File: src/rtl/mapper_lrn_stream_if.sv
// rtl/mapper_lrn_stream_if.sv - configuration, read/write request and status bundle for mapper_lrn_stream
interface mapper_lrn_stream_if #(
  parameter int N_WIDTH        = 2,
  parameter int M_WIDTH        = 10,
  parameter int E_WIDTH        = 6,
  parameter int F_WIDTH        = 6,
  parameter int V_WIDTH        = 2,
  parameter int ADDR_BUS_WIDTH = 20
);
  logic                      start_normalization;
  logic                      abort;
  logic [N_WIDTH-1:0]        dim4;
  logic [M_WIDTH-1:0]        dim3;
  logic [E_WIDTH-1:0]        dim2;
  logic [F_WIDTH-1:0]        dim1;
  logic [V_WIDTH-1:0]        padding_num;
  logic [ADDR_BUS_WIDTH-1:0] r_base;
  logic [ADDR_BUS_WIDTH-1:0] w_base;
  logic                      full_flag;
  logic                      div_out_valid;
  logic [ADDR_BUS_WIDTH-1:0] r_addr;
  logic                      r_enable;
  logic [ADDR_BUS_WIDTH-1:0] w_addr;
  logic                      w_enable;
  logic                      busy;
  logic                      normalized_layer;
  logic                      cfg_err;

  modport master (
    output start_normalization, abort, dim4, dim3, dim2, dim1, padding_num,
           r_base, w_base, full_flag, div_out_valid,
    input  r_addr, r_enable, w_addr, w_enable, busy, normalized_layer, cfg_err
  );

  modport slave (
    input  start_normalization, abort, dim4, dim3, dim2, dim1, padding_num,
           r_base, w_base, full_flag, div_out_valid,
    output r_addr, r_enable, w_addr, w_enable, busy, normalized_layer, cfg_err
  );
endinterface

File: src/rtl/mapper_lrn_stream.sv
// rtl/mapper_lrn_stream.sv - LRN tensor walker issuing dense reads and padded writes with bounded read-ahead
module mapper_lrn_stream #(
  parameter int N_WIDTH        = 2,
  parameter int M_WIDTH        = 10,
  parameter int E_WIDTH        = 6,
  parameter int F_WIDTH        = 6,
  parameter int V_WIDTH        = 2,
  parameter int ADDR_BUS_WIDTH = 20,
  parameter int MAX_AHEAD      = 8
) (
  input  logic             core_clk,
  input  logic             reset_n,
  mapper_lrn_stream_if.slave bus
);
  localparam int CW = M_WIDTH + E_WIDTH + F_WIDTH + N_WIDTH;
  localparam int AW = ADDR_BUS_WIDTH;
  localparam logic [CW-1:0] AHEAD = CW'(MAX_AHEAD);

  typedef enum logic [1:0] {IDLE, LOAD, RUN, DONE} state_t;
  state_t state, state_nxt;

  logic [N_WIDTH-1:0] d4, r4, w4;
  logic [M_WIDTH-1:0] d3, r3, w3;
  logic [E_WIDTH-1:0] d2, r2, w2;
  logic [F_WIDTH-1:0] d1, r1, w1;
  logic [V_WIDTH-1:0] pad;
  logic [AW-1:0]      rb, wb, s3, s4, p2, ps3, ps4;
  logic [AW-1:0]      s3_c, p1_c, p2_c, ps3_c, r_addr_calc, w_addr_calc;
  logic [CW-1:0]      total, rd_cnt, wr_cnt;
  logic               dims_zero, rd_go, wr_go, all_done;

  assign dims_zero = (d1 == '0) || (d2 == '0) || (d3 == '0) || (d4 == '0);
  assign all_done  = (rd_cnt == total) && (wr_cnt == total);

  // Writes may only retire pixels already read, so wr_cnt < rd_cnt gates them.
  assign rd_go = (state == RUN) && !bus.abort && (rd_cnt < total) && !bus.full_flag
                 && ((rd_cnt - wr_cnt) < AHEAD);
  assign wr_go = (state == RUN) && !bus.abort && bus.div_out_valid
                 && (wr_cnt < total) && (wr_cnt < rd_cnt);

  assign s3_c  = AW'(d1) * AW'(d2);
  assign p1_c  = AW'(d1) + (AW'(pad) << 1);
  assign p2_c  = AW'(d2) + (AW'(pad) << 1);
  assign ps3_c = p1_c * p2_c;

  assign r_addr_calc = rb + AW'(r4) * s4 + AW'(r3) * s3 + AW'(r1) * AW'(d2) + AW'(r2);
  assign w_addr_calc = wb + AW'(w4) * ps4 + AW'(w3) * ps3
                       + (AW'(w1) + AW'(pad)) * p2 + AW'(w2) + AW'(pad);

  always_ff @(posedge core_clk or negedge reset_n) begin
    if (!reset_n) state <= IDLE;
    else          state <= state_nxt;
  end

  always_comb begin
    state_nxt            = state;
    bus.busy             = (state != IDLE);
    bus.normalized_layer = (state == DONE);
    case (state)
      IDLE:    if (bus.start_normalization) state_nxt = LOAD;
      LOAD:    state_nxt = (bus.abort || dims_zero) ? IDLE : RUN;
      RUN:     if (bus.abort) state_nxt = IDLE;
               else if (all_done) state_nxt = DONE;
      DONE:    state_nxt = IDLE;
      default: state_nxt = IDLE;
    endcase
  end

  always_ff @(posedge core_clk or negedge reset_n) begin
    if (!reset_n) begin
      {d4, r4, w4} <= '0;  {d3, r3, w3} <= '0;
      {d2, r2, w2} <= '0;  {d1, r1, w1} <= '0;
      pad <= '0;  rb <= '0;  wb <= '0;
      s3 <= '0;  s4 <= '0;  p2 <= '0;  ps3 <= '0;  ps4 <= '0;
      total <= '0;  rd_cnt <= '0;  wr_cnt <= '0;
      bus.r_addr <= '0;  bus.w_addr <= '0;
      bus.r_enable <= 1'b0;  bus.w_enable <= 1'b0;  bus.cfg_err <= 1'b0;
    end else begin
      bus.cfg_err  <= 1'b0;
      bus.r_enable <= rd_go;
      bus.w_enable <= wr_go;
      if (rd_go) bus.r_addr <= r_addr_calc;
      if (wr_go) bus.w_addr <= w_addr_calc;
      case (state)
        IDLE: if (bus.start_normalization) begin
          d4 <= bus.dim4;  d3 <= bus.dim3;  d2 <= bus.dim2;  d1 <= bus.dim1;
          pad <= bus.padding_num;  rb <= bus.r_base;  wb <= bus.w_base;
          {r4, r3, r2, r1} <= '0;  {w4, w3, w2, w1} <= '0;
          rd_cnt <= '0;  wr_cnt <= '0;
        end
        LOAD: begin
          if (!bus.abort && dims_zero) bus.cfg_err <= 1'b1;
          total <= CW'(d1) * CW'(d2) * CW'(d3) * CW'(d4);
          s3  <= s3_c;
          s4  <= s3_c * AW'(d3);
          p2  <= p2_c;
          ps3 <= ps3_c;
          ps4 <= ps3_c * AW'(d3);
        end
        RUN: if (bus.abort) begin
          {r4, r3, r2, r1} <= '0;  {w4, w3, w2, w1} <= '0;
          rd_cnt <= '0;  wr_cnt <= '0;
        end else begin
          // Both walks step idx4 fastest, carrying into idx3, idx2, then idx1.
          if (rd_go) begin
            rd_cnt <= rd_cnt + CW'(1);
            if (r4 != d4 - N_WIDTH'(1)) r4 <= r4 + N_WIDTH'(1);
            else begin
              r4 <= '0;
              if (r3 != d3 - M_WIDTH'(1)) r3 <= r3 + M_WIDTH'(1);
              else begin
                r3 <= '0;
                if (r2 != d2 - E_WIDTH'(1)) r2 <= r2 + E_WIDTH'(1);
                else begin
                  r2 <= '0;
                  r1 <= (r1 == d1 - F_WIDTH'(1)) ? '0 : r1 + F_WIDTH'(1);
                end
              end
            end
          end
          if (wr_go) begin
            wr_cnt <= wr_cnt + CW'(1);
            if (w4 != d4 - N_WIDTH'(1)) w4 <= w4 + N_WIDTH'(1);
            else begin
              w4 <= '0;
              if (w3 != d3 - M_WIDTH'(1)) w3 <= w3 + M_WIDTH'(1);
              else begin
                w3 <= '0;
                if (w2 != d2 - E_WIDTH'(1)) w2 <= w2 + E_WIDTH'(1);
                else begin
                  w2 <= '0;
                  w1 <= (w1 == d1 - F_WIDTH'(1)) ? '0 : w1 + F_WIDTH'(1);
                end
              end
            end
          end
        end
        default: ;
      endcase
    end
  end
endmodule

File: src/flat_wrapper.sv
// flat-port wrapper written by rule: the top's interface ports become plain ports
module mapper_lrn_stream_flat 
#(
  parameter int N_WIDTH        = 2,
  parameter int M_WIDTH        = 10,
  parameter int E_WIDTH        = 6,
  parameter int F_WIDTH        = 6,
  parameter int V_WIDTH        = 2,
  parameter int ADDR_BUS_WIDTH = 20,
  parameter int MAX_AHEAD      = 8
)
  (core_clk, reset_n, bus_start_normalization, bus_abort, bus_dim4, bus_dim3, bus_dim2, bus_dim1, bus_padding_num, bus_r_base, bus_w_base, bus_full_flag, bus_div_out_valid, bus_r_addr, bus_r_enable, bus_w_addr, bus_w_enable, bus_busy, bus_normalized_layer, bus_cfg_err);
  mapper_lrn_stream_if #(.N_WIDTH(N_WIDTH), .M_WIDTH(M_WIDTH), .E_WIDTH(E_WIDTH), .F_WIDTH(F_WIDTH), .V_WIDTH(V_WIDTH), .ADDR_BUS_WIDTH(ADDR_BUS_WIDTH)) bus_i ();
  input  logic core_clk;
  input  logic reset_n;
  input wire logic [$bits(bus_i.start_normalization)-1:0] bus_start_normalization;
  input wire logic [$bits(bus_i.abort)-1:0] bus_abort;
  input wire logic [$bits(bus_i.dim4)-1:0] bus_dim4;
  input wire logic [$bits(bus_i.dim3)-1:0] bus_dim3;
  input wire logic [$bits(bus_i.dim2)-1:0] bus_dim2;
  input wire logic [$bits(bus_i.dim1)-1:0] bus_dim1;
  input wire logic [$bits(bus_i.padding_num)-1:0] bus_padding_num;
  input wire logic [$bits(bus_i.r_base)-1:0] bus_r_base;
  input wire logic [$bits(bus_i.w_base)-1:0] bus_w_base;
  input wire logic [$bits(bus_i.full_flag)-1:0] bus_full_flag;
  input wire logic [$bits(bus_i.div_out_valid)-1:0] bus_div_out_valid;
  output wire logic [$bits(bus_i.r_addr)-1:0] bus_r_addr;
  output wire logic [$bits(bus_i.r_enable)-1:0] bus_r_enable;
  output wire logic [$bits(bus_i.w_addr)-1:0] bus_w_addr;
  output wire logic [$bits(bus_i.w_enable)-1:0] bus_w_enable;
  output wire logic [$bits(bus_i.busy)-1:0] bus_busy;
  output wire logic [$bits(bus_i.normalized_layer)-1:0] bus_normalized_layer;
  output wire logic [$bits(bus_i.cfg_err)-1:0] bus_cfg_err;
  assign bus_i.start_normalization = bus_start_normalization;
  assign bus_i.abort = bus_abort;
  assign bus_i.dim4 = bus_dim4;
  assign bus_i.dim3 = bus_dim3;
  assign bus_i.dim2 = bus_dim2;
  assign bus_i.dim1 = bus_dim1;
  assign bus_i.padding_num = bus_padding_num;
  assign bus_i.r_base = bus_r_base;
  assign bus_i.w_base = bus_w_base;
  assign bus_i.full_flag = bus_full_flag;
  assign bus_i.div_out_valid = bus_div_out_valid;
  assign bus_r_addr = bus_i.r_addr;
  assign bus_r_enable = bus_i.r_enable;
  assign bus_w_addr = bus_i.w_addr;
  assign bus_w_enable = bus_i.w_enable;
  assign bus_busy = bus_i.busy;
  assign bus_normalized_layer = bus_i.normalized_layer;
  assign bus_cfg_err = bus_i.cfg_err;
  mapper_lrn_stream #(.N_WIDTH(N_WIDTH), .M_WIDTH(M_WIDTH), .E_WIDTH(E_WIDTH), .F_WIDTH(F_WIDTH), .V_WIDTH(V_WIDTH), .ADDR_BUS_WIDTH(ADDR_BUS_WIDTH), .MAX_AHEAD(MAX_AHEAD)) u_core (.core_clk(core_clk), .reset_n(reset_n), .bus(bus_i));
endmodule
File: config.mk
export PLATFORM = ihp-sg13g2
export DESIGN_NAME = mapper_lrn_stream_flat
export DESIGN_NICKNAME = d
export VERILOG_FILES = /design/src/rtl/mapper_lrn_stream_if.sv /design/src/rtl/mapper_lrn_stream.sv /design/src/flat_wrapper.sv
export SDC_FILE = /design/constraint.sdc
export NUM_CORES = 2
export LEC_CHECK = 0
export CAP_MARGIN = 20
export CORE_MARGIN = 17
export CORE_UTILIZATION = 60
export CTS_BUF_LIST = sg13g2_buf_4 sg13g2_buf_8 sg13g2_buf_16
export DETAILED_ROUTE_END_ITERATION = 10
export DONT_BUFFER_PORTS = 1
export PLACE_DENSITY = 0.91
export SLEW_MARGIN = 25
export SYNTH_ARGS = -nofsm -noshare
export SYNTH_HDL_FRONTEND = slang
export SYNTH_SLANG_ARGS = --single-unit
File: constraint.sdc
create_clock -name core_clk -period 5.4 [get_ports core_clk]
set_input_delay 0.81 -clock core_clk [delete_from_list [all_inputs] [get_ports core_clk]]
set_output_delay 0.81 -clock core_clk [all_outputs]
set_load 0.03 [all_outputs]
File: ihp-sg13g2_excerpts/config.mk
# Excerpt of ihp-sg13g2/config.mk
# The design's config.mk overrides what is set with ?=.
export DONT_USE_CELLS += \
sg13g2_lgcp_1 \
sg13g2_sighold \
sg13g2_slgcp_1 \
sg13g2_dfrbp_2
export CORE_MARGIN ?= 17.5
export PLACE_DENSITY ?= 0.65
export MIN_ROUTING_LAYER    ?= Metal2
export MAX_ROUTING_LAYER    ?= Metal5
File: ihp-sg13g2_excerpts/tech.lef
# Excerpt of ihp-sg13g2/lef/sg13g2_tech.lef
LAYER Metal1
  TYPE ROUTING ;
  DIRECTION HORIZONTAL ;
  PITCH 0.42 ;
  WIDTH 0.16 ;
END Metal1
LAYER Metal2
  TYPE ROUTING ;
  DIRECTION VERTICAL ;
  PITCH 0.48 ;
  WIDTH 0.20 ;
END Metal2
LAYER Metal3
  TYPE ROUTING ;
  DIRECTION HORIZONTAL ;
  PITCH 0.42 ;
  WIDTH 0.20 ;
END Metal3
LAYER Metal4
  TYPE ROUTING ;
  DIRECTION VERTICAL ;
  PITCH 0.48 ;
  WIDTH 0.20 ;
END Metal4
LAYER Metal5
  TYPE ROUTING ;
  DIRECTION HORIZONTAL ;
  PITCH 0.42 ;
  WIDTH 0.20 ;
END Metal5
# Excerpt of ihp-sg13g2/lef/sg13g2_stdcell.lef
SITE CoreSite
  CLASS CORE ;
  SIZE 0.48 BY 3.78 ;
END CoreSite
File: ihp-sg13g2_excerpts/setRC.tcl
# Excerpt of ihp-sg13g2/setRC.tcl
# kohm/um and pF/um, for estimates until the routed wires are extracted.
set_layer_rc -layer Metal2 -resistance 2.53519E-03 -capacitance 1.69121E-04
set_layer_rc -layer Metal3 -resistance 1.54329E-03 -capacitance 1.82832E-04
set_layer_rc -layer Metal4 -resistance 6.31424E-04 -capacitance 1.66454E-04
set_layer_rc -layer Metal5 -resistance 6.84051E-04 -capacitance 8.57431E-05
set_wire_rc -signal -resistance 2.07259E-03 -capacitance 1.73072E-04
set_wire_rc -clock -resistance 2.48603E-03 -capacitance 1.44812E-04
File: ihp-sg13g2_excerpts/cells.lib
/* Excerpt of the cell library that the flow read, with its values unchanged. It holds, for a
   selection of cell families, the type with the most instances after synthesis. Some cells of the
   worst setup path after synthesis are included. Some of that path's arcs have their delay table,
   with only the index points near the path's slews and loads. Of an arc's conditions, only those
   that set its delay on the path are kept. Other cells, attributes and tables are omitted. */
/* ihp-sg13g2/lib/sg13g2_stdcell_typ_1p20V_25C.lib */
library (sg13g2_stdcell_typ_1p20V_25C) {
  delay_model : table_lookup;
  capacitive_load_unit (1,pf);
  leakage_power_unit : "1pW";
  time_unit : "1ns";
  voltage_unit : "1V";
  nom_temperature : 25;
  nom_voltage : 1.2;
  operating_conditions (sg13g2_stdcell_typ_1p20V_25C) {
    process : 1;
    temperature : 25;
    voltage : 1.2;
  }
  lu_table_template (TIMING_DELAY_7x7ds1) {
    variable_1 : input_net_transition;
    variable_2 : total_output_net_capacitance;
  }
  cell (sg13g2_a21o_1) {
    area : 12.7008;
    pin (X) {
      direction : "output";
      function : "((A1*A2)+B1)";
      timing () {
        related_pin : "A1";
        timing_sense : positive_unate;
        timing_type : combinational;
        when : "!B1";
        cell_fall (TIMING_DELAY_7x7ds1) {
          index_1 ("0.0186, 0.0966");
          index_2 ("0.001, 0.0234");
          values ( \
            "0.0920313, 0.15567", \
            "0.121914, 0.18623" \
          );
        }
      }
    }
    pin (A1) {
      direction : "input";
      capacitance : 0.00271758;
      rise_capacitance : 0.00270998;
      fall_capacitance : 0.00272519;
    }
    pin (A2) {
      direction : "input";
      capacitance : 0.00280734;
      rise_capacitance : 0.00285139;
      fall_capacitance : 0.00276328;
    }
    pin (B1) {
      direction : "input";
      capacitance : 0.00263163;
      rise_capacitance : 0.00269596;
      fall_capacitance : 0.00256731;
    }
  }
  cell (sg13g2_buf_8) {
    area : 23.5872;
    pin (X) {
      direction : "output";
      function : "A";
      timing () {
        related_pin : "A";
        timing_sense : positive_unate;
        timing_type : combinational;
        cell_fall (TIMING_DELAY_7x7ds1) {
          index_1 ("0.0186, 0.0966");
          index_2 ("0.001, 0.1872, 0.312");
          values ( \
            "0.0630408, 0.128584, 0.164302", \
            "0.100198, 0.166951, 0.202729" \
          );
        }
      }
    }
    pin (A) {
      direction : "input";
      capacitance : 0.00856578;
      rise_capacitance : 0.00870885;
      fall_capacitance : 0.00842272;
    }
  }
  cell (sg13g2_mux2_1) {
    area : 18.144;
    pin (X) {
      direction : "output";
      function : "(!S*A0)+(S*A1)";
      timing () {
        related_pin : "S";
        timing_sense : negative_unate;
        timing_type : combinational;
        when : "(A0 * !A1)";
        cell_fall (TIMING_DELAY_7x7ds1) {
          index_1 ("0.0186, 0.0966, 0.174");
          index_2 ("0.001, 0.0234, 0.039");
          values ( \
            "0.138607, 0.204684, 0.240811", \
            "0.171992, 0.237997, 0.274246", \
            "0.193266, 0.259153, 0.295551" \
          );
        }
      }
    }
    pin (A0) {
      direction : "input";
      capacitance : 0.00278055;
      rise_capacitance : 0.00282301;
      fall_capacitance : 0.00273808;
    }
    pin (A1) {
      direction : "input";
      capacitance : 0.00288461;
      rise_capacitance : 0.0029269;
      fall_capacitance : 0.00284232;
    }
    pin (S) {
      direction : "input";
      capacitance : 0.00505031;
      rise_capacitance : 0.00509659;
      fall_capacitance : 0.00500403;
    }
  }
  cell (sg13g2_nand2_1) {
    area : 7.2576;
    cell_leakage_power : 81.2456;
    pin (Y) {
      direction : "output";
      function : "!(A*B)";
    }
    pin (A) {
      direction : "input";
      capacitance : 0.00288593;
      rise_capacitance : 0.00292764;
      fall_capacitance : 0.00284422;
    }
    pin (B) {
      direction : "input";
      capacitance : 0.00297812;
      rise_capacitance : 0.00309603;
      fall_capacitance : 0.0028602;
    }
  }
  cell (sg13g2_nand2_2) {
    area : 10.8864;
    pin (Y) {
      direction : "output";
      function : "!(A*B)";
      timing () {
        related_pin : "B";
        timing_sense : negative_unate;
        timing_type : combinational;
        cell_fall (TIMING_DELAY_7x7ds1) {
          index_1 ("0.0186, 0.0966");
          index_2 ("0.001, 0.0468");
          values ( \
            "0.0335398, 0.133185", \
            "0.0573555, 0.170153" \
          );
        }
      }
    }
    pin (A) {
      direction : "input";
      capacitance : 0.00559162;
      rise_capacitance : 0.00568422;
      fall_capacitance : 0.00549903;
    }
    pin (B) {
      direction : "input";
      capacitance : 0.00571313;
      rise_capacitance : 0.00595231;
      fall_capacitance : 0.00547395;
    }
  }
  cell (sg13g2_o21ai_1) {
    area : 9.072;
    cell_leakage_power : 126.64;
    pin (Y) {
      direction : "output";
      function : "!((A1+A2)*B1)";
      timing () {
        related_pin : "A2";
        timing_sense : negative_unate;
        timing_type : combinational;
        cell_fall (TIMING_DELAY_7x7ds1) {
          index_1 ("0.0186, 0.0966, 0.174");
          index_2 ("0.001, 0.0234, 0.039");
          values ( \
            "0.0393224, 0.133673, 0.19786", \
            "0.0625656, 0.168741, 0.233757", \
            "0.0752713, 0.197652, 0.26575" \
          );
        }
      }
    }
    pin (A1) {
      direction : "input";
      capacitance : 0.00337155;
      rise_capacitance : 0.00346418;
      fall_capacitance : 0.00327892;
    }
    pin (A2) {
      direction : "input";
      capacitance : 0.0033406;
      rise_capacitance : 0.00352754;
      fall_capacitance : 0.00315366;
    }
    pin (B1) {
      direction : "input";
      capacitance : 0.00320963;
      rise_capacitance : 0.00329962;
      fall_capacitance : 0.00311964;
    }
  }
  cell (sg13g2_or4_1) {
    area : 14.5152;
    pin (X) {
      direction : "output";
      function : "(A+B+C+D)";
      timing () {
        related_pin : "B";
        timing_sense : positive_unate;
        timing_type : combinational;
        cell_fall (TIMING_DELAY_7x7ds1) {
          index_1 ("0.0186, 0.0966");
          index_2 ("0.001, 0.0234");
          values ( \
            "0.181325, 0.268258", \
            "0.207851, 0.294941" \
          );
        }
      }
    }
    pin (A) {
      direction : "input";
      capacitance : 0.00258785;
      rise_capacitance : 0.00260102;
      fall_capacitance : 0.00257468;
    }
    pin (B) {
      direction : "input";
      capacitance : 0.00249715;
      rise_capacitance : 0.00253225;
      fall_capacitance : 0.00246206;
    }
    pin (C) {
      direction : "input";
      capacitance : 0.00246439;
      rise_capacitance : 0.00251537;
      fall_capacitance : 0.00241342;
    }
    pin (D) {
      direction : "input";
      capacitance : 0.00238229;
      rise_capacitance : 0.00248657;
      fall_capacitance : 0.00227801;
    }
  }
  cell (sg13g2_xnor2_1) {
    area : 14.5152;
    cell_leakage_power : 194.767;
    pin (Y) {
      direction : "output";
      function : "!(A^B)";
    }
    pin (A) {
      direction : "input";
      capacitance : 0.00562179;
      rise_capacitance : 0.00565498;
      fall_capacitance : 0.0055886;
    }
    pin (B) {
      direction : "input";
      capacitance : 0.00508831;
      rise_capacitance : 0.00510961;
      fall_capacitance : 0.00506701;
    }
  }
}
# After elaboration in Yosys (flattened, before gate mapping)
# Cells that the tools add are included.
[totals]
elab_cells = 189
register_bits = 323
input_bits = 72
[op_classes]
n_addsub = 27
n_eq_ne = 23
magnitude_cmp = 4
reduce_logical = 32
mux = 61
n_mul = 13
[ops]
columns = ["operator", "n"]
rows = [
  ["$mux 6", 23],
  ["$mux 24", 5],
  ["$add 20x20->20", 5],
  ["$pmux 24 s2", 2],
  ["$mux 10", 9],
  ["$lt 24x24->1", 3],
  ["$add 24x1->24 const B", 2],
  ["$eq 24x24->1", 2],
  ["$pmux 6 s2", 4],
  ["$add 20x6->20", 2],
  ["$mul 2x20->20", 2],
  ["$mul 20x20->20", 2],
  ["$pmux 10 s2", 2],
  ["$mul 6x6->12", 3],
  ["$add 6x1->6 const B", 4],
  ["$lt 24x4->1 const B", 1],
  ["$mul 22x2->24", 1],
  ["$sub 24x24->24", 1],
  ["$mul 12x10->22", 1],
  ["$mux 2", 11],
  ["$add 10x1->10 const B", 2],
  ["$add 20x12->20", 1],
  ["$add 20x2->20", 1],
  ["$mul 10x12->20", 1],
  ["33 further kinds", 70],
]

# Logic depth before layout (Yosys ltp)
[depth]
depth_word = 9
depth_mapped = 54
mapped_depth_nobuf = 32

# Least setup slack after synthesis
# No wires, ideal clock.
[synth_path]
kind = "reg2reg"
start = "reg u_core.d2[2]"
end = "reg u_core.total[20]"
arrival_time_ps = 5358
setup_time_ps = 126
path_buffers = 13
stages_incl_launch_ff = 45
setup_slack_ps = -84
path_cell_list = "dfrbpq_1 -> buf_16 -> nand2_2 -> xor2_1 -> xor2_1 -> buf_2 -> mux2_1 -> o21ai_1 -> buf_8 -> nand4_1 -> buf_2 -> a21o_1 -> buf_4 -> buf_16 -> a221oi_1 -> buf_8 -> xor2_1 -> buf_8 -> [... 9 more ...] -> nor2_2 -> or2_1 -> buf_4 -> a221oi_1 -> buf_4 -> nor3_1 -> nor4_2 -> xnor2_1 -> buf_8 -> nor3_2 -> buf_8 -> o21ai_1 -> and2_2 -> a221oi_1 -> or4_1 -> a22oi_1 -> xnor2_1 -> o21ai_1"
[synth_via]
elab_chain_len = 3
[synth_rtl]
columns = ["item", "line", "text"]
rows = [
  ["start, declared", "mapper_lrn_stream.sv:24", "logic [E_WIDTH-1:0] d2, r2, w2;"],
  ["start signal, assigned", "mapper_lrn_stream.sv:86", "d4 <= bus.dim4; d3 <= bus.dim3; d2 <= bus.dim2; d1 <= bus.dim1;"],
  ["$mul 6x6->12", "mapper_lrn_stream.sv:93", "total <= CW'(d1) * CW'(d2) * CW'(d3) * CW'(d4);"],
  ["$mul 12x10->22", "mapper_lrn_stream.sv:93", ""],
  ["$mul 22x2->24", "mapper_lrn_stream.sv:93", ""],
  ["end signal, assigned", "mapper_lrn_stream.sv:93", ""],
  ["end, declared", "mapper_lrn_stream.sv:29", "logic [CW-1:0] total, rd_cnt, wr_cnt;"],
]
# Every way passes these cells.
# A chain may end at the register's enable or synchronous reset.

# Worst setup path after layout
[layout_path]
start = "reg u_core.d1[2]"
end = "reg u_core.total[21]"
[layout_via]
elab_chain_len = 3
[layout_rtl]
columns = ["item", "line", "text"]
rows = [
  ["start, declared", "mapper_lrn_stream.sv:25", "logic [F_WIDTH-1:0] d1, r1, w1;"],
  ["start signal, assigned", "mapper_lrn_stream.sv:86", ""],
  ["$mul 6x6->12", "mapper_lrn_stream.sv:93", ""],
  ["$mul 12x10->22", "mapper_lrn_stream.sv:93", ""],
  ["$mul 22x2->24", "mapper_lrn_stream.sv:93", ""],
]
# Every way passes these cells.

# Use of the excerpt's cells after synthesis
[synth_cell_usage]
columns = ["cell_type", "n", "area_um2"]
rows = [
  ["nand2_1", 1260, 9144.6],
  ["xnor2_1", 969, 14065.2],
  ["o21ai_1", 964, 8745.4],
  ["a21o_1", 208, 2641.8],
  ["mux2_1", 166, 3011.9],
  ["buf_8", 36, 849.1],
  ["or4_1", 13, 188.7],
  ["nand2_2", 6, 65.3],
  ["types not in the excerpt (33)", 5371, 61995.3],
  ["all cells", 8993, 100707.3],
]

# Slew, load and delay along the worst setup path after synthesis
# No wires, ideal clock.
[synth_launch]
kind = "reg2reg"
launch_clk_at_ns = 0.0000
[synth_path_arcs]
columns = ["cell_type", "pins", "edge_in_out", "in_slew_ns", "fanout", "load_pF", "cell_delay_ns", "t_out_ns"]
rows = [
  ["dfrbpq_1", "CLK to Q", "rise to rise", 0.0000, 1, 0.0173, 0.1948, 0.1948],
  ["buf_16", "A to X", "rise to rise", 0.0798, 7, 0.0418, 0.0937, 0.2886],
  ["nand2_2", "B to Y", "rise to fall", 0.0271, 4, 0.0139, 0.0646, 0.3532],
  ["xor2_1", "B to X", "fall to rise", 0.0556, 2, 0.0103, 0.1193, 0.4725],
  ["xor2_1", "B to X", "rise to rise", 0.1147, 1, 0.0027, 0.1208, 0.5933],
  ["buf_2", "A to X", "rise to rise", 0.0528, 5, 0.0225, 0.1056, 0.6989],
  ["mux2_1", "S to X", "rise to fall", 0.0576, 2, 0.0066, 0.1717, 0.8706],
  ["o21ai_1", "A1 to Y", "fall to rise", 0.0452, 1, 0.0087, 0.1310, 1.0016],
  ["buf_8", "A to X", "rise to rise", 0.1238, 7, 0.0242, 0.1117, 1.1132],
  ["nand4_1", "C to Y", "rise to fall", 0.0304, 1, 0.0026, 0.0956, 1.2089],
  ["buf_2", "A to X", "fall to fall", 0.0708, 3, 0.0088, 0.0959, 1.3048],
  ["a21o_1", "A1 to X", "fall to fall", 0.0286, 1, 0.0036, 0.1031, 1.4079],
  ["[... 21 more ...]", "-", "-", "-", "-", "-", "-", "-"],
  ["nor4_2", "A to Y", "fall to rise", 0.0383, 4, 0.0168, 0.2127, 4.2155],
  ["xnor2_1", "B to Y", "rise to rise", 0.2025, 1, 0.0087, 0.1540, 4.3695],
  ["buf_8", "A to X", "rise to rise", 0.1281, 6, 0.0216, 0.1120, 4.4815],
  ["nor3_2", "C to Y", "rise to fall", 0.0294, 1, 0.0084, 0.0341, 4.5155],
  ["buf_8", "A to X", "fall to fall", 0.0440, 6, 0.0181, 0.0812, 4.5967],
  ["o21ai_1", "A1 to Y", "fall to rise", 0.0233, 2, 0.0052, 0.0978, 4.6945],
  ["and2_2", "B to X", "rise to rise", 0.0893, 2, 0.0087, 0.1300, 4.8245],
  ["a221oi_1", "A1 to Y", "rise to fall", 0.0379, 1, 0.0025, 0.0669, 4.8914],
  ["or4_1", "B to X", "fall to fall", 0.0650, 1, 0.0030, 0.2050, 5.0964],
  ["a22oi_1", "A2 to Y", "fall to rise", 0.0423, 1, 0.0056, 0.0979, 5.1944],
  ["xnor2_1", "A to Y", "rise to rise", 0.0884, 1, 0.0035, 0.1084, 5.3028],
  ["o21ai_1", "A2 to Y", "rise to fall", 0.0652, 1, 0.0014, 0.0552, 5.3580],
]
[synth_capture]
arrival_time_ns = 5.3580
required_ns = 5.2738
setup_slack_ns = -0.0842

==> impl_metrics.tcl <==
set metrics [dict create \
    placed_area_um2 98000 \
    maxCapViolCount 0 \
    drive_above_1_share 0.05514 \
    ant_nets 0 \
    avgSynthCellArea_um2 11.20 \
    critical_path_class "reg2reg" \
    diodes 0 \
    tap_cells 0 \
    die_area_um2 196900 \
    drt_iter0_drc 6973 \
    rr_worst_depth 42 \
    finalHoldViolations 0 \
    yosysTopAreaCell "dfrbpq_1" \
    n_fill_cell 8096 \
    dr.pass1.iters 5 \
    cp-endpoint "u_core.total[21]" \
    core_area_um2 165400 \
    wl_per_cell_um 27.13 \
    regToRegStartpoint "u_core.d1[2]" \
    grt_pass1_vias 55910 \
    worstPathMaxFanout 6 \
    synth_cell_type_count 41 \
    numPortBuffers 0 \
    start_util 0.6089 \
    grt.overflow.total 0 \
    ys_top_cells_by_area "dfrbpq_1 15%, xnor2_1 14%, nand2_1 9.1%" \
    maxSlewViolCount 0 \
    chipWidth_um 443.7 \
    grtUsageTotal 0.1490 \
    cts.htree.levels 3 \
    r2r_slack_ns -0.62 \
    die_y_um 443.7 \
    setup_viol 17 \
    rsz0062_at_grt "true" \
    yosys-top-cells-count "1260 x nand2_1, 969 x xnor2_1, 964 x o21ai_1" \
    areaGrowthSynthToFinish_pct 3.929 \
    cts_tree "done" \
    io_pins 117 \
    synthesis.nets 9065 \
    yosys_register_bits 301 \
    vias 65440 \
    synth_seq_area_share 0.1464 \
    endpoint_kind "flip-flop" \
    final_area_um2 104700 \
    drc 0 \
    crit_required_ns 5.55 \
    min_period_ns 6.023 \
    final.period_utilization 1.115 \
    synth_top_area_frac 0.1464 \
    max_slew_margin 0.5040 \
    via_per_inst 7.047 \
    hp-start "u_core.ps4[5]" \
    setup.worst_path.start_class "flip-flop" \
    drt_wl_total_um 251900 \
    cp_slowest_cell "xnor2_1" \
    synth_cells 8993 \
    clockRootBuffer "buf_16" \
    fanout_violations 1 \
    nets 9355 \
    grt_max_degree 302 \
    synth.cell_area_um2 100700 \
    place_congestion 0.5705 \
    setup_ws_ns -0.6225 \
    rows 107 \
    clk_path_buf_depth 3 \
    slowest_delay_ns 0.26 \
    regArea_um2 14770 \
    holdBufCountCts 0 \
    path_clk_slew_ns 0.03 \
    skew_ns 0.01306 \
    yosysWarnings 1 \
    rr_endpoint "u_core.total[21]" \
    clock_latency_ns 0.30 \
    max_freq_mhz 166.0 \
    arrival_ns 6.18 \
    hp-class "reg2reg" \
    outcome "finished, violations left" \
    violations "max-fanout violations, negative setup slack" \
    cts.sinks 301 \
    antenna_found_initial 0 \
    synth.most_common_cell "nand2_1" \
    synthFlopType "dfrbpq_1" \
    crit_path_frequent_cell "buf_2" \
    cp-startpoint "u_core.d1[2]" \
    cts_made_buffers 47 \
    tightest_slew_ns 1.244 \
    dp_hpwl_um 188000 \
    grt_pass1_wl_um 366000 \
    multi_input_area_um2 74360 \
]
## logic make-up (layout without fill, tap and decap cells)
kind of cell	after synthesis	in the layout	share of synthesized area
AND/OR/NAND/NOR	3633	3633	0.3067
AO/OA/AOI/OAI	2032	2032	0.2008
buffers and inverters	1516	1809	0.1221
XOR/XNOR	1344	1344	0.1937
flip-flops	301	301	0.1464
multiplexers	167	167	0.03029
## worst max-delay path, delay by kind of cell, from the launching register on
family / cells / cell delay (ns)
muxes: 1 / 0.25
DFF: 1 / 0.21
buffers and inverters: 10 / 1.21
AOI/OAI and AO/OA: 15 / 2.00
xor gates and xnor gates: 4 / 0.73
and+or+nand+nor: 12 / 1.50
## through the flow
| stage | setup WS, ns | utilization | instances | hold WS (ns) | setup TNS (ns) |
|---|---|---|---|---|---|
| finish | -0.6225 | 0.6328 | 9286 | 0.2855 | -6.672 |
| global route | -0.9354 | 0.6328 | 9286 | 0.2941 | -13.13 |
| CTS | 0.001631 | 0.6150 | 9035 | 0.2816 | 0 |
| detailed placement | -0.3807 | 0.5925 | 8825 | 0.2749 | -3.164 |
| global placement | -0.06262 | 0.5925 | 8825 | 0.2709 | -0.1139 |
| floorplan | -0.002727 | - | 8993 | 0.2625 | -0.002727 |
## cell usage in the layout, fill, tap and decap left out, drive strengths merged, types with 57 or more instances in the layout
master	instances
buf	1542
nand2	1266
xnor2	969
o21ai	964
nor2	681
a21oi	572
xor2	375
dfrbpq	301
nand3	294
inv	267
and2	262
a21o	208
or2	205
nand2b	202
nor3	185
a22oi	169
mux2	166
nor2b	133
a221oi	119
nand4	108
and3	70
nor4	65
or3	57
## how the worst min path moves through the flow
stage	endpoint	depth (start not counted)
CTS	u_core.ps4[5]	2
global route	u_core.ps4[5]	2
floorplan	u_core.ps4[19]	2
global placement	u_core.ps4[0]	2
detailed placement	u_core.ps4[5]	2
finish	u_core.ps4[5]	2
## registers in the layout, indices dropped and copies added (netlist names), 7 cells and up
register,flops
u_core.p2,7
u_core.rd_cnt,24
u_core.wb,20
u_core.total,24
u_core.ps3,13
u_core.r3,10
u_core.w3,10
u_core.ps4,20
u_core.s4,19
u_core.bus.w_addr,20
u_core.bus.r_addr,20
u_core.wr_cnt,24
u_core.s3,11
u_core.rb,20
u_core.d3,10
## repair_timing
action	4_1_cts	5_1_grt
pin swaps	119	325
setup buffers	158	268
gates resized for setup	88	237
setup endpoints to repair	15	82
## cell type report
type,count,area share
Clock inverter,3,0.0001560
Inverter,264,0.01387
Clock buffer,49,0.02123
Timing Repair Buffer,1493,0.1132
Multi-Input combinational cell,7176,0.7104
Sequential cell,301,0.1411
## routing by layer
layer / wire, um / GRT usage
Metal2: 111500 / 0.3708
Metal3: 97980 / 0.2149
Metal4: 41010 / 0.02668
Metal5: 1439 / 0.0009638
Power is not shown: default switching activity piles up to over one toggle a cycle in this logic, so the estimate is an artifact.
